This design was run with a modified .lib file in place of the original IHP SG13G2 PDK's. Gate delays, capacitances and power were changed (see the excerpt below), so these are not the results of the original IHP SG13G2. The PDK's .lef, .gds and wire RC files are unchanged.

`config.mk`:
```
export PLATFORM = ihp-sg13g2
export DESIGN_NAME = bin_to_bcd_seq
export DESIGN_NICKNAME = d
export VERILOG_FILES = /design/src/rtl/bin_to_bcd_seq.sv
export SDC_FILE = /design/constraint.sdc
export NUM_CORES = 1
export LEC_CHECK = 0
export BUFFER_PORTS_ARGS = -buffer_cell sg13g2_buf_4
export CORE_AREA = 18 18 129 132
export CTS_BUF_LIST = sg13g2_buf_8
export DETAILED_ROUTE_END_ITERATION = 6
export DIE_AREA = 0 0 147 150
export GPL_TIMING_DRIVEN = 0
export HOLD_SLACK_MARGIN = 0.06
export LIB_FILES = /design/modified/sg13g2_stdcell_typ_1p20V_25C.lib
export PLACE_DENSITY_LB_ADDON = 0.1
export RECOVER_POWER = 25
export SLEW_MARGIN = 20
export SYNTH_ARGS = -nofsm -noshare
export SYNTH_HDL_FRONTEND = slang
export SYNTH_SLANG_ARGS = --single-unit
```
`constraint.sdc`:
```
create_clock -name clk -period 0.9 [get_ports clk]
set_input_delay 0.135 -clock clk [delete_from_list [all_inputs] [get_ports clk]]
set_output_delay 0.135 -clock clk [all_outputs]
set_load 0.1 [all_outputs]
```
`src/rtl/bin_to_bcd_seq.sv`:
```
// bin_to_bcd_seq: sequential binary-to-BCD converter using shift-and-add-3
// (double dabble). It processes one input bit per clock, so a conversion takes
// BIN_W cycles from an accepted start to the done pulse.
//
// Ports:
//   clk      rising-edge clock
//   rst      synchronous, active-high reset
//   start    request conversion of bin_in; sampled only while idle
//   bin_in   unsigned binary value, captured on an accepted start
//   busy     conversion in progress
//   done     one-cycle pulse: bcd_out/overflow were updated this cycle
//   bcd_out  result; digit k = bcd_out[4k+3:4k], digit 0 = ones
//   overflow value exceeded 10^DIGITS-1; valid with done
module bin_to_bcd_seq #(
  parameter int unsigned BIN_W  = 16,
  parameter int unsigned DIGITS = 5
) (
  input  logic                  clk,
  input  logic                  rst,
  input  logic                  start,
  input  logic [BIN_W-1:0]      bin_in,
  output logic                  busy,
  output logic                  done,
  output logic [4*DIGITS-1:0]   bcd_out,
  output logic                  overflow
);

  localparam int unsigned BCD_W = 4 * DIGITS;
  localparam int unsigned CNT_W = $clog2(BIN_W + 1);

  typedef enum logic {
    IDLE  = 1'b0,
    SHIFT = 1'b1
  } state_t;

  state_t             state, state_nxt;
  logic [BIN_W-1:0]   sreg, sreg_nxt;
  logic [BCD_W-1:0]   scratch, scratch_nxt;
  logic               ovf_acc, ovf_acc_nxt;
  logic [CNT_W-1:0]   cnt, cnt_nxt;
  logic               busy_nxt;
  logic               done_nxt;
  logic [BCD_W-1:0]   bcd_nxt;
  logic               overflow_nxt;

  // Datapath for one dabble step: add 3 to every digit >= 5, then shift the
  // shift-register MSB into digit 0. Bit BCD_W is the bit leaving the top digit.
  logic [BCD_W-1:0]   adj;
  logic [BCD_W:0]     shifted;

  always_comb begin : dabble_step
    adj = scratch;
    for (int k = 0; k < int'(DIGITS); k++) begin
      if (scratch[4*k +: 4] >= 4'd5) begin
        adj[4*k +: 4] = scratch[4*k +: 4] + 4'd3;
      end
    end
    shifted = {adj, sreg[BIN_W-1]};
  end

  // Next-state and next-output logic.
  always_comb begin : next_logic
    state_nxt    = state;
    sreg_nxt     = sreg;
    scratch_nxt  = scratch;
    ovf_acc_nxt  = ovf_acc;
    cnt_nxt      = cnt;
    busy_nxt     = busy;
    done_nxt     = 1'b0;
    bcd_nxt      = bcd_out;
    overflow_nxt = overflow;

    case (state)
      IDLE: begin
        if (start) begin
          state_nxt   = SHIFT;
          sreg_nxt    = bin_in;
          scratch_nxt = '0;
          ovf_acc_nxt = 1'b0;
          cnt_nxt     = CNT_W'(BIN_W);
          busy_nxt    = 1'b1;
        end
      end
      SHIFT: begin
        scratch_nxt = shifted[BCD_W-1:0];
        sreg_nxt    = BIN_W'(sreg << 1);
        ovf_acc_nxt = ovf_acc | shifted[BCD_W];
        cnt_nxt     = cnt - CNT_W'(1);
        // Last shift: publish the freshly shifted value so the result never
        // appears partially on bcd_out.
        if (cnt == CNT_W'(1)) begin
          state_nxt    = IDLE;
          busy_nxt     = 1'b0;
          done_nxt     = 1'b1;
          bcd_nxt      = shifted[BCD_W-1:0];
          overflow_nxt = ovf_acc | shifted[BCD_W];
        end
      end
      default: begin
        state_nxt = IDLE;
        busy_nxt  = 1'b0;
      end
    endcase
  end

  // State and output registers.
  always_ff @(posedge clk) begin : regs
    if (rst) begin
      state    <= IDLE;
      sreg     <= '0;
      scratch  <= '0;
      ovf_acc  <= 1'b0;
      cnt      <= '0;
      busy     <= 1'b0;
      done     <= 1'b0;
      bcd_out  <= '0;
      overflow <= 1'b0;
    end else begin
      state    <= state_nxt;
      sreg     <= sreg_nxt;
      scratch  <= scratch_nxt;
      ovf_acc  <= ovf_acc_nxt;
      cnt      <= cnt_nxt;
      busy     <= busy_nxt;
      done     <= done_nxt;
      bcd_out  <= bcd_nxt;
      overflow <= overflow_nxt;
    end
  end

endmodule

```
`ihp-sg13g2_excerpts/config.mk`:
```
# Excerpt of ihp-sg13g2/config.mk
# The design's config.mk overrides what is set with ?=.
export DONT_USE_CELLS += \
sg13g2_lgcp_1 \
sg13g2_sighold \
sg13g2_slgcp_1 \
sg13g2_dfrbp_2
export IO_PLACER_V ?= Metal2
export IO_PLACER_H ?= Metal3
export CORE_MARGIN ?= 17.5
export PLACE_DENSITY ?= 0.65
export MIN_ROUTING_LAYER    ?= Metal2
export MAX_ROUTING_LAYER    ?= Metal5
```
`ihp-sg13g2_excerpts/tech.lef`:
```
# Excerpt of ihp-sg13g2/lef/sg13g2_tech.lef
LAYER Metal2
  TYPE ROUTING ;
  DIRECTION VERTICAL ;
  PITCH 0.48 ;
  WIDTH 0.20 ;
END Metal2
LAYER Metal3
  TYPE ROUTING ;
  DIRECTION HORIZONTAL ;
  PITCH 0.42 ;
  WIDTH 0.20 ;
END Metal3
LAYER Metal4
  TYPE ROUTING ;
  DIRECTION VERTICAL ;
  PITCH 0.48 ;
  WIDTH 0.20 ;
END Metal4
LAYER Metal5
  TYPE ROUTING ;
  DIRECTION HORIZONTAL ;
  PITCH 0.42 ;
  WIDTH 0.20 ;
END Metal5
# Excerpt of ihp-sg13g2/lef/sg13g2_stdcell.lef
SITE CoreSite
  CLASS CORE ;
  SIZE 0.48 BY 3.78 ;
END CoreSite
```
`ihp-sg13g2_excerpts/setRC.tcl`:
```
# Excerpt of ihp-sg13g2/setRC.tcl
# Resistance in kohm and capacitance in pF, per um of wire. Final timing uses extracted values instead.
set_layer_rc -layer Metal2 -resistance 2.53519E-03 -capacitance 1.69121E-04
set_layer_rc -layer Metal3 -resistance 1.54329E-03 -capacitance 1.82832E-04
set_layer_rc -layer Metal4 -resistance 6.31424E-04 -capacitance 1.66454E-04
set_layer_rc -layer Metal5 -resistance 6.84051E-04 -capacitance 8.57431E-05
set_wire_rc -signal -resistance 2.07259E-03 -capacitance 1.73072E-04
set_wire_rc -clock -resistance 2.48603E-03 -capacitance 1.44812E-04
```
`ihp-sg13g2_excerpts/modified/cells.lib`:
```
/* modified .lib (not the original values) */
/* Excerpt of the modified library that the flow read. It holds, for a selection of cell families,
   the type with the most total area after synthesis of the first run. It also covers part of the
   worst setup path after synthesis of the first run. Delay tables are given for some arcs of that
   path, cut to the rows and columns near its slews and loads. The other tables are samples, cut to
   their first index points. Other cells, attributes and tables are omitted. */
/* /design/modified/sg13g2_stdcell_typ_1p20V_25C.lib (modified) */
library (sg13g2_stdcell_typ_1p20V_25C) {
  delay_model : table_lookup;
  capacitive_load_unit (1,pf);
  leakage_power_unit : "1pW";
  time_unit : "1ns";
  voltage_unit : "1V";
  nom_voltage : 1.2;
  power_lut_template (POWER_7x7ds1) {
    variable_1 : input_transition_time;
    variable_2 : total_output_net_capacitance;
  }
  lu_table_template (TIMING_DELAY_7x7ds1) {
    variable_1 : input_net_transition;
    variable_2 : total_output_net_capacitance;
  }
  power_lut_template (passive_POWER_7x1ds1) {
    variable_1 : input_transition_time;
  }
  cell (sg13g2_a21oi_1) {
    area : 9.072;
    cell_leakage_power : 120.201;
    pin (Y) {
      direction : "output";
      function : "!((A1*A2)+B1)";
      internal_power () {
        related_pin : "B1";
        rise_power (POWER_7x7ds1) {
          index_1 ("0.0186, 0.0966");
          index_2 ("0.001, 0.0234");
          values ( \
            "0.00275597, 0.00330585", \
            "0.00268293, 0.00300001" \
          );
        }
      }
    }
    pin (A1) {
      direction : "input";
      capacitance : 0.00385782;
    }
    pin (A2) {
      direction : "input";
      capacitance : 0.00390335;
    }
    pin (B1) {
      direction : "input";
      capacitance : 0.00368421;
    }
  }
  cell (sg13g2_a21oi_2) {
    area : 14.5152;
    pin (Y) {
      direction : "output";
      function : "!((A1*A2)+B1)";
      timing () {
        related_pin : "A1";
        timing_sense : negative_unate;
        timing_type : combinational;
        cell_rise (TIMING_DELAY_7x7ds1) {
          index_1 ("0.0186, 0.0966");
          index_2 ("0.001, 0.0468");
          values ( \
            "0.0452506, 0.189231", \
            "0.0713358, 0.223547" \
          );
        }
      }
    }
    pin (A1) {
      direction : "input";
      capacitance : 0.00744069;
    }
    pin (A2) {
      direction : "input";
      capacitance : 0.00778276;
    }
    pin (B1) {
      direction : "input";
      capacitance : 0.00721934;
    }
  }
  cell (sg13g2_and2_1) {
    area : 9.072;
    cell_leakage_power : 116.969;
    pin (X) {
      direction : "output";
      function : "(A*B)";
    }
    pin (A) {
      direction : "input";
      capacitance : 0.00241543;
    }
    pin (B) {
      direction : "input";
      capacitance : 0.00240931;
    }
  }
  cell (sg13g2_and4_1) {
    area : 14.5152;
    pin (X) {
      direction : "output";
      function : "(A*B*C*D)";
      timing () {
        related_pin : "C";
        timing_sense : positive_unate;
        timing_type : combinational;
        cell_rise (TIMING_DELAY_7x7ds1) {
          index_1 ("0.0186, 0.0966");
          index_2 ("0.001, 0.0234, 0.039");
          values ( \
            "0.175023, 0.282371, 0.340575", \
            "0.211541, 0.319261, 0.377877" \
          );
        }
      }
    }
    pin (A) {
      direction : "input";
      capacitance : 0.00225128;
    }
    pin (B) {
      direction : "input";
      capacitance : 0.002371;
    }
    pin (C) {
      direction : "input";
      capacitance : 0.00236663;
    }
    pin (D) {
      direction : "input";
      capacitance : 0.00237419;
    }
  }
  cell (sg13g2_buf_8) {
    area : 23.5872;
    cell_leakage_power : 616.494;
    pin (X) {
      direction : "output";
      function : "A";
      timing () {
        related_pin : "A";
        timing_sense : positive_unate;
        timing_type : combinational;
        cell_rise (TIMING_DELAY_7x7ds1) {
          index_1 ("0.0186, 0.0966");
          index_2 ("0.001, 0.1872");
          values ( \
            "0.0648097, 0.149305", \
            "0.108667, 0.194526" \
          );
        }
      }
    }
    pin (A) {
      direction : "input";
      capacitance : 0.010022;
    }
  }
  cell (sg13g2_dfrbpq_1) {
    area : 48.9888;
    cell_leakage_power : 439.044;
    pin (Q) {
      direction : "output";
      function : "IQ";
      timing () {
        related_pin : "CLK";
        timing_sense : non_unate;
        timing_type : rising_edge;
        cell_rise (TIMING_DELAY_7x7ds1) {
          index_1 ("0.0186, 0.0966");
          index_2 ("0.001, 0.0234");
          values ( \
            "0.12505, 0.177245", \
            "0.155106, 0.207762" \
          );
        }
      }
    }
    pin (CLK) {
      direction : "input";
      capacitance : 0.0026035;
      internal_power () {
        rise_power (passive_POWER_7x1ds1) {
          index_1 ("0.0186, 0.0966");
          values ( \
            "0.0145818, 0.0140719" \
          );
        }
      }
    }
    pin (D) {
      direction : "input";
      capacitance : 0.00133444;
    }
    pin (RESET_B) {
      direction : "input";
      capacitance : 0.00478146;
    }
    ff (IQ,IQN) {
      clear : "RESET_B'";
      clocked_on : "CLK";
      next_state : "D";
    }
  }
  cell (sg13g2_inv_1) {
    area : 5.4432;
    cell_leakage_power : 40.9521;
    pin (Y) {
      direction : "output";
      function : "!(A)";
      timing () {
        related_pin : "A";
        timing_sense : negative_unate;
        timing_type : combinational;
        cell_rise (TIMING_DELAY_7x7ds1) {
          index_1 ("0.0186, 0.0966");
          index_2 ("0.001, 0.0234");
          values ( \
            "0.0285849, 0.118007", \
            "0.0553684, 0.177057" \
          );
        }
      }
    }
    pin (A) {
      direction : "input";
      capacitance : 0.00249468;
    }
  }
  cell (sg13g2_mux2_1) {
    area : 18.144;
    cell_leakage_power : 167.511;
    pin (X) {
      direction : "output";
      function : "(!S*A0)+(S*A1)";
      timing () {
        related_pin : "A0";
        timing_sense : positive_unate;
        timing_type : combinational;
        cell_rise (TIMING_DELAY_7x7ds1) {
          index_1 ("0.0186, 0.0966, 0.174");
          index_2 ("0.001, 0.0234, 0.039");
          values ( \
            "0.06221, 0.117818, 0.152772", \
            "0.0901744, 0.146045, 0.181074", \
            "0.109204, 0.165778, 0.20092" \
          );
        }
      }
    }
    pin (A0) {
      direction : "input";
      capacitance : 0.0025303;
    }
    pin (A1) {
      direction : "input";
      capacitance : 0.002625;
    }
    pin (S) {
      direction : "input";
      capacitance : 0.00459578;
    }
  }
  cell (sg13g2_nand2_1) {
    area : 7.2576;
    cell_leakage_power : 92.62;
    pin (Y) {
      direction : "output";
      function : "!(A*B)";
      internal_power () {
        related_pin : "B";
        rise_power (POWER_7x7ds1) {
          index_1 ("0.0186, 0.0966, 0.174");
          index_2 ("0.001, 0.0234");
          values ( \
            "0.00270459, 0.00290915", \
            "0.00249308, 0.00272041", \
            "0.00265438, 0.00263491" \
          );
        }
      }
    }
    pin (A) {
      direction : "input";
      capacitance : 0.00378057;
    }
    pin (B) {
      direction : "input";
      capacitance : 0.00390134;
    }
  }
  cell (sg13g2_nand2_2) {
    area : 10.8864;
    pin (Y) {
      direction : "output";
      function : "!(A*B)";
      timing () {
        related_pin : "B";
        timing_sense : negative_unate;
        timing_type : combinational;
        cell_fall (TIMING_DELAY_7x7ds1) {
          index_1 ("0.0186, 0.0966");
          index_2 ("0.001, 0.0468");
          values ( \
            "0.032869, 0.130521", \
            "0.0562084, 0.16675" \
          );
        }
      }
    }
    pin (A) {
      direction : "input";
      capacitance : 0.00732502;
    }
    pin (B) {
      direction : "input";
      capacitance : 0.0074842;
    }
  }
  cell (sg13g2_nor2_1) {
    area : 7.2576;
    cell_leakage_power : 55.5587;
    pin (Y) {
      direction : "output";
      function : "!(A+B)";
    }
    pin (A) {
      direction : "input";
      capacitance : 0.00273661;
    }
    pin (B) {
      direction : "input";
      capacitance : 0.00262715;
    }
  }
  cell (sg13g2_nor2b_2) {
    area : 12.7008;
    pin (Y) {
      direction : "output";
      function : "!(A+!B_N)";
      timing () {
        related_pin : "B_N";
        timing_sense : positive_unate;
        timing_type : combinational;
        cell_rise (TIMING_DELAY_7x7ds1) {
          index_1 ("0.0186, 0.0966, 0.174");
          index_2 ("0.001, 0.0468");
          values ( \
            "0.0714871, 0.194724", \
            "0.106091, 0.229436", \
            "0.129065, 0.253131" \
          );
        }
      }
    }
    pin (A) {
      direction : "input";
      capacitance : 0.00510449;
    }
    pin (B_N) {
      direction : "input";
      capacitance : 0.00241242;
    }
  }
  cell (sg13g2_o21ai_1) {
    area : 9.072;
    cell_leakage_power : 88.648;
    pin (Y) {
      direction : "output";
      function : "!((A1+A2)*B1)";
      timing () {
        related_pin : "A1";
        timing_sense : negative_unate;
        timing_type : combinational;
        cell_rise (TIMING_DELAY_7x7ds1) {
          index_1 ("0.0186, 0.0966");
          index_2 ("0.001, 0.0234");
          values ( \
            "0.0521364, 0.174429", \
            "0.0743717, 0.199705" \
          );
        }
      }
    }
    pin (A1) {
      direction : "input";
      capacitance : 0.00293325;
    }
    pin (A2) {
      direction : "input";
      capacitance : 0.00290632;
    }
    pin (B1) {
      direction : "input";
      capacitance : 0.00279238;
    }
  }
  cell (sg13g2_or2_1) {
    area : 9.072;
    cell_leakage_power : 96.5118;
    pin (X) {
      direction : "output";
      function : "(A+B)";
      timing () {
        related_pin : "A";
        timing_sense : positive_unate;
        timing_type : combinational;
        cell_rise (TIMING_DELAY_7x7ds1) {
          index_1 ("0.0186, 0.0966, 0.174");
          index_2 ("0.001, 0.0234, 0.039");
          values ( \
            "0.0563667, 0.122341, 0.165774", \
            "0.0935304, 0.160028, 0.203514", \
            "0.117497, 0.184864, 0.228309" \
          );
        }
      }
    }
    pin (A) {
      direction : "input";
      capacitance : 0.00266625;
    }
    pin (B) {
      direction : "input";
      capacitance : 0.00248089;
    }
  }
  cell (sg13g2_tiehi) {
    area : 7.2576;
    cell_leakage_power : 40.0656;
    pin (L_HI) {
      direction : "output";
      function : "1";
    }
  }
  cell (sg13g2_xnor2_1) {
    area : 14.5152;
    cell_leakage_power : 107.122;
    pin (Y) {
      direction : "output";
      function : "!(A^B)";
      timing () {
        related_pin : "A";
        timing_sense : non_unate;
        timing_type : combinational;
        cell_rise (TIMING_DELAY_7x7ds1) {
          index_1 ("0.0186, 0.0966");
          index_2 ("0.001, 0.0234, 0.039");
          values ( \
            "0.0636434, 0.218106, 0.323326", \
            "0.0958672, 0.255742, 0.361388" \
          );
        }
      }
    }
    pin (A) {
      direction : "input";
      capacitance : 0.0059591;
    }
    pin (B) {
      direction : "input";
      capacitance : 0.00539361;
    }
  }
}
```
Results with the modified .lib:
=== Word level (Yosys, flattened, before mapping) ===
Cells that the tools add are included.

* Flip-flop bits (word level): 66
* Input port bits: 19

* Bitwise gates (word level): 2
* Equal/unequal tests: 3
* Order comparisons: 5
* Add/subtract/negate cells: 6
* Mux-type cells: 20
* Reductions and logical operators: 3

{| class="wikitable"
|+ Operators with widths
! cell !! count
|-
| case mux 20 bit (2 select lines) || 1
|-
| case mux 16 bit (2 select lines) || 1
|-
| adder 4 x 2 -> 4 bit, second input constant || 5
|-
| >= comparator 4 x 3 -> 1 bit, second input constant || 5
|-
| two-way mux 20 bit || 1
|-
| two-way mux 4 bit || 5
|-
| two-way mux 16 bit || 1
|-
| case mux 5 bit (2 select lines) || 1
|-
| two-way mux 1 bit || 6
|-
| case mux 1 bit (2 select lines) || 3
|-
| == test 5 x 1 -> 1 bit, second input constant || 1
|-
| two-way mux 5 bit || 1
|-
| subtractor 5 x 1 -> 5 bit, second input constant || 1
|-
| AND reduction 2 bit || 2
|-
| != test 2 x 1 -> 1 bit, second input constant || 1
|-
| != test 2 bit, second input constant || 1
|-
| OR reduction 2 bit || 1
|-
| NOT 1 bit || 1
|-
| OR 1 bit || 1
|}

=== Longest topological paths before layout ===
Gate-level depths: netlist of the first run.

* Depth after elaboration: 4
* Gate-level depth with buffers: 7

=== Worst setup path before layout of the first run ===
No wires, ideal clock.

* Kind: reg2reg
* From: register state
* To: register bcd_out[13]
* Setup slack: -77 ps
* Clock period less this slack: 977 ps
* Stages on the path, launching flop included: 8
* Arrival: 875 ps
* Buffers on the path: 3
* Library setup time: 103 ps
* Cells stage by stage: dfrbpq_1 > buf_8 > nor2b_2 > and4_1 > buf_8 > buf_8 > nand2_2 > a21oi_2

* Longest elaborated chain between the ends: 1

{| class="wikitable"
|+ RTL lines
! item !! RTL line !! source
|-
| start: declaration || 36 || <nowiki>state_t state, state_nxt;</nowiki>
|-
| start signal: assignment || 119 || <nowiki>state <= state_nxt;</nowiki>
|-
| AND reduction 2 bit (no line) || -- ||
|-
| end signal: assignment || 126 || <nowiki>bcd_out <= bcd_nxt;</nowiki>
|-
| end: declaration || 24 || <nowiki>output logic [4*DIGITS-1:0] bcd_out,</nowiki>
|}

Every way passes these cells.
A chain may end at the register's enable or synchronous reset.

=== Final worst setup path of the first run ===
* From: register cnt[3]
* To: register bcd_out[5]

* Longest elaborated chain between the ends: 2

{| class="wikitable"
|+ RTL lines
! item !! RTL line !! source
|-
| start: declaration || 40 || <nowiki>logic [CNT_W-1:0] cnt, cnt_nxt;</nowiki>
|-
| start signal: assignment || 123 || <nowiki>cnt <= cnt_nxt;</nowiki>
|-
| == test 5 x 1 -> 1 bit || 91 || <nowiki>if (cnt == CNT_W'(1)) begin</nowiki>
|-
| AND reduction 2 bit (no line) || -- ||
|}

Every way passes these cells.

=== Cells and area after synthesis of the first run, for the excerpt's cell types ===
{| class="wikitable"
|+ Instances and area
! cell type !! count !! area (um^2)
|-
| dfrbpq_1 || 66 || 3233.3
|-
| nand2_1 || 55 || 399.2
|-
| a21oi_1 || 43 || 390.1
|-
| mux2_1 || 16 || 290.3
|-
| o21ai_1 || 31 || 281.2
|-
| nor2_1 || 35 || 254.0
|-
| buf_8 || 5 || 117.9
|-
| xnor2_1 || 5 || 72.6
|-
| inv_1 || 12 || 65.3
|-
| or2_1 || 5 || 45.4
|-
| and2_1 || 4 || 36.3
|-
| nand2_2 || 3 || 32.7
|-
| a21oi_2 || 2 || 29.0
|-
| and4_1 || 1 || 14.5
|-
| nor2b_2 || 1 || 12.7
|-
| tiehi || 1 || 7.3
|-
| other types (12) || 75 || 754.3
|-
| total || 360 || 6036.1
|}

=== Cell delays on the worst setup path before layout of the first run ===
No wires, ideal clock.

* Kind: reg2reg
* Launch clock arrival: 0.0000 ns

{| class="wikitable"
|+ Arc by arc
! cell type !! pins !! edge in and out !! input transition (ns) !! load capacitance (pF) !! arc delay (ns) !! output arrival (ns)
|-
| dfrbpq_1 || CLK -> Q || rise -> rise || 0.0000 || 0.0102 || 0.1392 || 0.1392
|-
| buf_8 || A -> X || rise -> rise || 0.0419 || 0.0162 || 0.0849 || 0.2241
|-
| nor2b_2 || B_N -> Y || rise -> rise || 0.0264 || 0.0065 || 0.0898 || 0.3139
|-
| and4_1 || C -> X || rise -> rise || 0.0434 || 0.0102 || 0.2307 || 0.5446
|-
| buf_8 || A -> X || rise -> rise || 0.0859 || 0.0387 || 0.1200 || 0.6646
|-
| buf_8 || A -> X || rise -> rise || 0.0410 || 0.0445 || 0.0973 || 0.7619
|-
| nand2_2 || B -> Y || rise -> fall || 0.0421 || 0.0075 || 0.0543 || 0.8162
|-
| a21oi_2 || A1 -> Y || fall -> rise || 0.0546 || 0.0013 || 0.0583 || 0.8746
|}

* Arrival: 0.8746 ns
* Data required time: 0.7972 ns
* Setup slack: -0.0773 ns

Results with the modified .lib:
==> metrics, run 1 <==
Die W 147 microns; dominant delay contributor by cell family on the critical path simple AND/OR/NAND/NOR gates; status complete, but fails checks; Via-to-Cell Ratio 5.59; final hold vios 0; post-synthesis sequential element count 66; post-place instance area 7270 sq um; First-pass DRT Iterations 4; DP HPWL 9090 microns; number of global-route vias before repair 3,091; Root Driver buf_8; Unique masters post-synth 28; critical path's slowest cell and4_1; Routed wire per std cell 24.0 microns; I/O Pins 42; Clock Path Buffers 2; CTS sink count 66; Antenna Cells 0; period utilization 115%; number of synthesis warnings 1; total power 9.84 mW; antenna viol nets, final 0; total track usage 8.37%; compound-gate portion of the synthesized area 14.0%; # setup viols final 47; Gate Count Post-Synth 360; Non-Filler Instances 532; WHS 0.107 ns; Tap Count 0; synthesized area 6040 sq um; TritonCTS clock tree done; Lkg Pwr 228 nW; slew margin rel. 87.5%; WL Metal4 656 microns; area grow syn2layout 37.1%; post-synthesis xor/xnor area fraction 1.20%; worst-margin pin slew 0.314 ns; failing checks max-fanout violations, negative setup slack; CTS Buf Count 17; Finished Cell Area 8270 sq um; sequential area share after synthesis 53.6%; die height 150 microns; Detailed Route WL 12,800 microns; Crit Path Max Fanout 5; mean post-synth cell area 16.8 sq um; gr ovfl total 0; later-pin clock latency in the skew report 0.28 ns; RSZ-0062 raised after global routing yes; Metal3 Routed Length 5470 microns; initial antenna violation count 0; register area 3240 sq um; worst vdd ir 14.3 mV; routability cong. 0.479; most frequent cells in the layout tiehi (66), dfrbpq_1 (63), nand2_1 (53); vias post-DR 2,973; Starting Density 49.9%; DRC 0; FP Rows 29; DRT iter0 DRCs 271; worst setup path category reg -> reg; maximum clock rate 965 MHz; critical path capture point type register; Critical path buffers and inverters 3; Core Area 12,100 sq um; critical-path cell list nor2_2, and4_1, buf_8, buf_1, buf_8, nand2_2, a21oi_2; number of max-cap violations 0; clk_skew 0.00393 ns; IO Port Bufs 40; startpoint types register; crit path DAT 1.22 ns; worst hold path class in -> reg; first-pass GRT wire length 20,200 microns; largest net degree at the start of global routing 17; ratio of cells with drive above 1 in the final layout 24.1%; Metal2 WL 6660 microns; most used cell, CP buf_8; # nets final 539; min cycle time layout 1.04 ns; PwrDens 1190 nW/um^2; Reg clk slew, reported paths 0.04 ns; area of the multi-input gates 2570 sq um; die area 22,100 sq um; Layout fillers 574; Slew Limit Fails 0; WP data required 1.08 ns; simple-gate share of the synthesized area 21.1%; crit-path max cell delay 0.25 ns; mux contribution to synthesized area 4.81%; H-tree depth 4; main combinational cell family by area after synthesis simple AND/OR/NAND/NOR gates; commonest non-fill, non-tap cell in the layout tiehi; max-fanout violation count 1; Setup WS post-layout -0.137 ns; Placed Cells 487
[per-stage QoR]
step / setup slack [ns] / setup TNS [ns] / utilization (%)
global placement: -0.264 / -10.46 / 58.8
CTS: -0.160 / -3.16 / 67.3
detailed placement: -0.564 / -25.39 / 60.1
global route: -0.190 / -5.43 / 68.4
floorplan: -0.0436 / -0.775 / -
finish: -0.137 / -2.88 / 68.4
[area by class of cell]
class	instances	share of cell area (%)
multi-input cells	260	31.1
clock buffers	17	4.85
inverters	12	0.855
plain buffers	20	3.86
flip-flops and latches	66	39.1
tie cells	66	5.79
clock inverters	14	0.921
repair buffers	77	13.5
[sequential cells by signal, indices dropped and copies added, names as in the netlist]
signal    flops
sreg         16
cnt           5
state         1
bcd_out      20
overflow      1
done          1
ovf_acc       1
scratch      20
busy          1
[synthesized netlist by cell type]
| cell type | count | area [sq um] |
|---|---|---|
| a21o_1 | 1 | 12.7 |
| a21oi_1 | 43 | 390 |
| a21oi_2 | 2 | 29.0 |
| a22oi_1 | 12 | 130 |
| and2_1 | 4 | 36.3 |
| and4_1 | 1 | 14.5 |
| buf_1 | 9 | 65.3 |
| buf_2 | 6 | 54.4 |
| buf_4 | 1 | 14.5 |
| buf_8 | 5 | 118 |
| dfrbpq_1 | 66 | 3230 |
| inv_1 | 12 | 65.3 |
| mux2_1 | 16 | 290 |
| nand2_1 | 55 | 399 |
| nand2_2 | 3 | 32.7 |
| nand2b_1 | 5 | 45.4 |
| nand3_1 | 6 | 54.4 |
| nand3b_1 | 2 | 25.4 |
| nand4_1 | 1 | 10.9 |
| nor2_1 | 35 | 254 |
| nor2b_1 | 3 | 27.2 |
| nor2b_2 | 1 | 12.7 |
| nor3_1 | 22 | 200 |
| nor3_2 | 7 | 114 |
| o21ai_1 | 31 | 281 |
| or2_1 | 5 | 45.4 |
| tiehi | 1 | 7.26 |
| xnor2_1 | 5 | 72.6 |
[kinds of logic (layout without fill, tap and decap cells)]
logic type / Yosys count / count (layout)
and+or+nand+nor: 150 / 150
AOI/OAI and AO/OA: 89 / 89
DFF: 66 / 66
buffers and inverters: 33 / 140
muxes: 16 / 16
xor gates and xnor gates: 5 / 5
other: 1 / 66
[worst register-to-register path, stage delays in order (launching register included)]
cell	delay, ns
dfrbpq_2	0.15
nor2_2	0.07
and4_1	0.25
buf_8	0.13
buf_1	0.11
buf_8	0.10
nand2_2	0.06
a21oi_2	0.06
[per-layer routing]
layer / part of all wire [%] / track usage, %
Metal5: 0 / 0
Metal2: 52 / 22.1
Metal4: 5.1 / 0.323
Metal3: 43 / 12.4
[report_power, final]
part           internal, mW  switching, mW
clock network          2.66          0.904
logic                 0.476          0.368
registers              5.39         0.0382
total                  8.53           1.31
[final timing paths]
check                           start                  endpoint  slack (ns)  cells after the start
max               cnt[3]$_SDFFE_PP0P_   bcd_out[5]$_SDFFE_PP0P_       -0.14                      7
min                             start         busy$_SDFFE_PP0P_        0.11                      4
max reg2reg       cnt[3]$_SDFFE_PP0P_   bcd_out[5]$_SDFFE_PP0P_       -0.14                      7
min reg2reg  bcd_out[11]$_SDFFE_PP0P_  bcd_out[11]$_SDFFE_PP0P_        0.25                      2
[repair_timing]
item                                    4_1_cts  5_1_grt
endpoints found under the setup margin       66       55
resized for setup                            62       20
setup buffers                                 7        8
pin swaps                                    12       11
hold buffers                                  1        0
endpoints found under the hold margin         1        0
Power figures use the tool's default switching activity.
==> run 2: changes to the inputs <==
--- a/config.mk
+++ b/config.mk
@@ -13,6 +13,7 @@
 export GPL_TIMING_DRIVEN = 0
 export HOLD_SLACK_MARGIN = 0.06
 export LIB_FILES = /design/modified/sg13g2_stdcell_typ_1p20V_25C.lib
+export MAX_ROUTING_LAYER = Metal4
 export PLACE_DENSITY_LB_ADDON = 0.1
 export RECOVER_POWER = 25
 export SLEW_MARGIN = 20
Results with the modified .lib:
==> metrics, run 2 (synthesis gave the netlist of run 1 again) <==
maximum clock rate 962 MHz (was 965 MHz); routability cong. 0.592 (was 0.479); commonest non-fill, non-tap cell in the layout tiehi (unchanged); ratio of cells with drive above 1 in the final layout 24.1% (unchanged); Lkg Pwr 228 nW (unchanged); slew margin rel. 87.0% (was 87.5%); crit path DAT 1.21 ns (was 1.22 ns); min cycle time layout 1.04 ns (about the same); biggest registers after layout bcd_out x20, scratch x20, sreg x16 (unchanged); Hold Path Cell Cnt 4 (unchanged); Starting Density 49.9% (unchanged); worst hold path class in -> reg (unchanged); clk_skew 0.00398 ns (was 0.00393 ns); critical path capture point type register (unchanged); RSZ-0062 raised after global routing yes (unchanged); area grow syn2layout 37.1% (unchanged); CTS Buf Count 17 (unchanged); final hold vios 0 (unchanged); post-place instance area 7270 sq um (unchanged); IO Port Bufs 40 (unchanged); period utilization 115% (about the same); Via-to-Cell Ratio 5.63 (was 5.59); Hold Path Sink busy$_SDFFE_PP0P_ (unchanged); Detailed Route WL 12,800 microns (about the same); total power 9.84 mW (about the same); Crit Path Max Fanout 8 (was 5); Clock Path Buffers 2 (unchanged); max-fanout violation count 1 (unchanged); setup total negative slack -2.81 ns (was -2.88 ns); Antenna Cells 0 (unchanged); Root Driver buf_8 (unchanged); critical-path cell list nor2_2, and4_1, buf_8, buf_16, buf_16, o21ai_1, a21oi_1 (was nor2_2, and4_1, buf_8, buf_1, buf_8, nand2_2, a21oi_2); First-pass DRT Iterations 4 (unchanged); most used cell, CP buf_16 (was buf_8); Die W 147 microns (unchanged); die area 22,100 sq um (unchanged); min-delay src start (unchanged); critical path's slowest cell and4_1 (unchanged); later-pin clock latency in the skew report 0.28 ns (about the same); Setup WS pre-CTS -0.564 ns (unchanged); # nets final 539 (unchanged); TritonCTS clock tree done (unchanged); R2R setup slack -0.14 ns (about the same); Finished Cell Area 8270 sq um (unchanged); die height 150 microns (unchanged); H-tree depth 4 (unchanged); I/O Pins 42 (unchanged); WHS 0.111 ns (was 0.107 ns); number of global-route vias before repair 3,121 (was 3,091); Critical path buffers and inverters 3 (unchanged); Routed wire per std cell 24.1 microns (was 24.0 microns); Reg clk slew, reported paths 0.03 ns (was 0.04 ns); DRC 0 (unchanged); gr ovfl total 0 (unchanged); crit-path max cell delay 0.25 ns (about the same); Core Area 12,100 sq um (unchanged); dominant delay contributor by cell family on the critical path simple AND/OR/NAND/NOR gates (unchanged); DRT iter0 DRCs 258 (was 271); Worst R2R Path Depth 7 (unchanged); # setup viols final 46 (was 47); Setup WS post-layout -0.139 ns (was -0.137 ns); Tap Count 0 (unchanged); largest net degree at the start of global routing 17 (unchanged); WP data required 1.08 ns (about the same); antenna viol nets, final 0 (unchanged); PwrDens 1190 nW/um^2 (about the same); Layout Utilization 68.4% (unchanged); RR Endpoint bcd_out[10]$_SDFFE_PP0P_ (was bcd_out[5]$_SDFFE_PP0P_); initial antenna violation count 0 (unchanged); number of max-cap violations 0 (unchanged); failing checks max-fanout violations, negative setup slack (unchanged); Layout fillers 574 (unchanged); startpoint types register (unchanged); reg2reg start cnt[3]$_SDFFE_PP0P_ (unchanged); Metal2 WL 6960 microns (was 6660 microns); most frequent cells in the layout tiehi (66), dfrbpq_1 (63), nand2_1 (53) (unchanged); Slew Limit Fails 0 (unchanged); CTS sink count 66 (unchanged); total track usage 11.7% (was 8.37%); worst-margin pin slew 0.327 ns (was 0.314 ns); WL Metal4 417 microns (was 656 microns); vias post-DR 2,995 (was 2,973); worst vdd ir 14.3 mV (about the same); Non-Filler Instances 532 (unchanged); first-pass GRT wire length 20,300 microns (was 20,200 microns); Metal3 Routed Length 5470 microns (about the same); DP HPWL 9090 microns (unchanged); Placed Cells 487 (unchanged); status complete, but fails checks (unchanged); FP Rows 29 (unchanged); worst setup path category reg -> reg (unchanged)
## run 2: cell counts in the layout (fill, tap and decap cells not counted)
Identical to the previous run, type by type.
## run 2: worst reg2reg max path, stage delays in order, from the launching register on
cell	delay [ns]
dfrbpq_2	0.15
nor2_2	0.07
and4_1	0.25
buf_8	0.13
buf_16	0.09
buf_16	0.09
o21ai_1	0.06
a21oi_1	0.09
## run 2: metal layers
layer,up-vias,global-route usage (%),part of all wire (%)
Metal1,1556,-,-
Metal2,1364,22.2,54
Metal3,75,12.4,43
Metal4,0,0.323,3.2
Metal5,-,-,0
## run 2: cell type report
| type | instances | area, sq um | area share [%] |
|---|---|---|---|
| clock inverters | 14 | 76.2 | 0.921 |
| flip-flops and latches | 66 | 3240 | 39.1 |
| repair buffers | 77 | 1110 | 13.5 |
| plain buffers | 20 | 319 | 3.86 |
| inverters | 12 | 70.8 | 0.855 |
| multi-input cells | 260 | 2570 | 31.1 |
| clock buffers | 17 | 401 | 4.85 |
| tie cells | 66 | 479 | 5.79 |
## run 2: report_power, final
| part | switching (mW) | internal, mW | total (mW) |
|---|---|---|---|
| Combinational | 0.371 | 0.476 | 0.847 |
| Clock | 0.900 | 2.66 | 3.56 |
| Sequential | 0.0376 | 5.39 | 5.43 |
| Total | 1.31 | 8.53 | 9.84 |
## run 2: worst max path at each step
| stage | start | to | slack [ns] | depth (start not counted) |
|---|---|---|---|---|
| floorplan | state$_SDFF_PP0_ | overflow$_SDFFE_PP0P_ | -0.04 | 7 |
| global placement | state$_SDFF_PP0_ | bcd_out[7]$_SDFFE_PP0P_ | -0.26 | 6 |
| detailed placement | start | scratch[18]$_SDFFE_PP0P_ | -0.56 | 8 |
| CTS | state$_SDFF_PP0_ | bcd_out[10]$_SDFFE_PP0P_ | -0.16 | 7 |
| global route | cnt[3]$_SDFFE_PP0P_ | bcd_out[10]$_SDFFE_PP0P_ | -0.19 | 7 |
| finish | cnt[3]$_SDFFE_PP0P_ | bcd_out[10]$_SDFFE_PP0P_ | -0.14 | 7 |
## run 2: timing repair
| item | in CTS | in global routing |
|---|---|---|
| pin swaps | 12 | 11 |
| endpoints found under the hold margin | 1 | 0 |
| setup buffers | 7 | 8 |
| setup endpoints to repair | 66 | 55 |
| hold buffers | 1 | 0 |
| resized for setup | 62 | 20 |
==> run 3: changes to the inputs <==
==> constraint.sdc (replaced) <==
create_clock -name clk -period 1 [get_ports clk]
set_input_delay 0.15 -clock clk [delete_from_list [all_inputs] [get_ports clk]]
set_output_delay 0.15 -clock clk [all_outputs]
set_load 0.1 [all_outputs]
Results with the modified .lib:
==> metrics, run 3 (synthesis gave the netlist of run 1 again) <==
status complete, but fails checks (unchanged); failing checks max-fanout violations, negative setup slack (unchanged); R2R setup slack -0.07 ns (was -0.14 ns); Setup WS pre-CTS -0.418 ns (was -0.564 ns); Setup WS post-layout -0.0664 ns (was -0.139 ns); H-tree depth 4 (unchanged); number of max-cap violations 0 (unchanged); WHS 0.104 ns (was 0.111 ns); worst setup path category reg -> reg (unchanged); biggest registers after layout bcd_out x20, scratch x20, sreg x16 (unchanged); vias post-DR 2,928 (was 2,995); Starting Density 49.9% (unchanged); First-pass DRT Iterations 4 (unchanged); Slew Limit Fails 0 (unchanged); Crit Path Max Fanout 8 (unchanged); critical path capture point type register (unchanged); TritonCTS clock tree done (unchanged); routability cong. 0.585 (was 0.592); final hold vios 0 (unchanged); PwrDens 1090 nW/um^2 (was 1190 nW/um^2); combinational share of power 7.8% (was 8.6%); max-fanout violation count 1 (unchanged); I/O Pins 42 (unchanged); clk_skew 0.00750 ns (was 0.00398 ns); Critical path buffers and inverters 3 (unchanged); largest net degree at the start of global routing 17 (unchanged); DRT iter0 DRCs 237 (was 258); # setup viols final 17 (was 46); number of global-route vias before repair 3,020 (was 3,121); critical path's slowest cell and4_1 (unchanged); Metal3 Routed Length 5340 microns (was 5470 microns); ratio of cells with drive above 1 in the final layout 22.6% (was 24.1%); area grow syn2layout 33.3% (was 37.1%); Routed wire per std cell 23.5 microns (was 24.1 microns); DRC 0 (unchanged); Via-to-Cell Ratio 5.57 (was 5.63); die area 22,100 sq um (unchanged); most used cell, CP buf_16 (unchanged); gr ovfl total 0 (unchanged); CTS Buf Count 17 (unchanged); crit path DAT 1.24 ns (was 1.21 ns); dominant delay contributor by cell family on the critical path simple AND/OR/NAND/NOR gates (unchanged); FP Rows 29 (unchanged); worst vdd ir 17.3 mV (was 14.3 mV); IO Port Bufs 40 (unchanged); Lkg Pwr 228 nW (about the same); Worst R2R Path Depth 7 (unchanged); slew margin rel. 87.6% (was 87.0%); DP HPWL 8870 microns (was 9090 microns); Tap Count 0 (unchanged); period utilization 107% (was 115%); cell-internal power 7.61 mW (was 8.53 mW); most frequent cells in the layout tiehi (66), dfrbpq_1 (63), nand2_1 (54) (was tiehi (66), dfrbpq_1 (63), nand2_1 (53)); RSZ-0062 raised after global routing yes (unchanged); Reg clk slew, reported paths 0.04 ns (was 0.03 ns); Antenna Cells 0 (unchanged); WP data required 1.17 ns (was 1.08 ns); Crit path depth 7 (unchanged); Hold Path Cell Cnt 4 (unchanged); maximum clock rate 938 MHz (was 962 MHz); die height 150 microns (unchanged); CTS sink count 66 (unchanged); switching share of power 13.0% (was 13.3%); commonest non-fill, non-tap cell in the layout tiehi (unchanged); later-pin clock latency in the skew report 0.28 ns (about the same); first-pass GRT wire length 19,200 microns (was 20,300 microns); Core Area 12,100 sq um (unchanged); critical-path cell list nor2_2, and4_1, buf_8, buf_16, buf_16, nand2_2, a21oi_2 (was nor2_2, and4_1, buf_8, buf_16, buf_16, o21ai_1, a21oi_1); Metal2 WL 6700 microns (was 6960 microns); Root Driver buf_8 (unchanged); Layout Utilization 66.5% (was 68.4%); total track usage 11.1% (was 11.7%); antenna viol nets, final 0 (unchanged); worst hold path class in -> reg (unchanged); Die W 147 microns (unchanged); crit-path max cell delay 0.27 ns (was 0.25 ns); sequential cell fraction of total power 55.9% (was 55.2%); min cycle time layout 1.07 ns (was 1.04 ns); Detailed Route WL 12,400 microns (was 12,800 microns); WL Metal4 312 microns (was 417 microns); startpoint types register (unchanged); # nets final 533 (was 539); Net Sw Power 1.14 mW (was 1.31 mW); worst-margin pin slew 0.311 ns (was 0.327 ns); Clock power frac 36.3% (was 36.2%); initial antenna violation count 0 (unchanged); Clock Path Buffers 2 (unchanged)
[run 3: through the flow]
step                cell area (sq um)  std cells  total power [mW]  TNS (ns)
floorplan                        6510        425              5.30         0
global placement                 7090        465              5.49     -5.75
detailed placement               7250        487              5.53    -20.27
CTS                              7930        523              8.75    -0.639
global route                     8050        526              8.99     -1.90
finish                           8050        526              8.75    -0.620
[run 3: layout make-up]
cell class	count	area, sq um
Clock buffer	17	401
Tie cell	66	479
Inverter	12	67.1
Timing Repair Buffer	71	956
Fill cell	616	4060
Clock inverter	14	76.2
Sequential cell	66	3240
Multi-Input combinational cell	260	2540
Buffer	20	290
[run 3: final timing paths]
path / endpoint / startpoint
worst min-delay path: scratch[12]$_SDFFE_PP0P_ / rst
worst max register to register: bcd_out[1]$_SDFFE_PP0P_ / cnt[3]$_SDFFE_PP0P_
worst min register to register: bcd_out[17]$_SDFFE_PP0P_ / bcd_out[17]$_SDFFE_PP0P_
worst max-delay path: bcd_out[1]$_SDFFE_PP0P_ / cnt[3]$_SDFFE_PP0P_
[run 3: per-layer routing]
metal,part of all wire (%),up-vias,track usage (%)
Metal1,-,1542,-
Metal3,43,65,12.5
Metal2,54,1321,20.4
Metal5,0,-,-
Metal4,2.5,0,0
[run 3: power by group through the flow]
stage | Combinational, mW | Clock (mW) | Sequential, mW
final | 0.683 | 3.18 | 4.89
after global routing | 0.728 | 3.38 | 4.89
after CTS | 0.646 | 3.22 | 4.88
after detailed placement | 0.595 | 0 | 4.93
after global placement | 0.555 | 0 | 4.93
after floorplan | 0.299 | 0 | 5.00
[run 3: repair_timing]
| action | CTS | global route |
|---|---|---|
| pin swaps | 6 | 9 |
| gates resized for setup | 33 | 27 |
| hold buffers | 1 | 0 |
| endpoints found under the hold margin | 1 | 0 |
| setup buffers | 5 | 4 |
| endpoints found under the setup margin | 64 | 58 |
[run 3: tightest hold or removal path, stage by stage]
cell	delay, ns
buf_4	0.09
nor3_2	0.05
nand2_1	0.04
o21ai_1	0.03
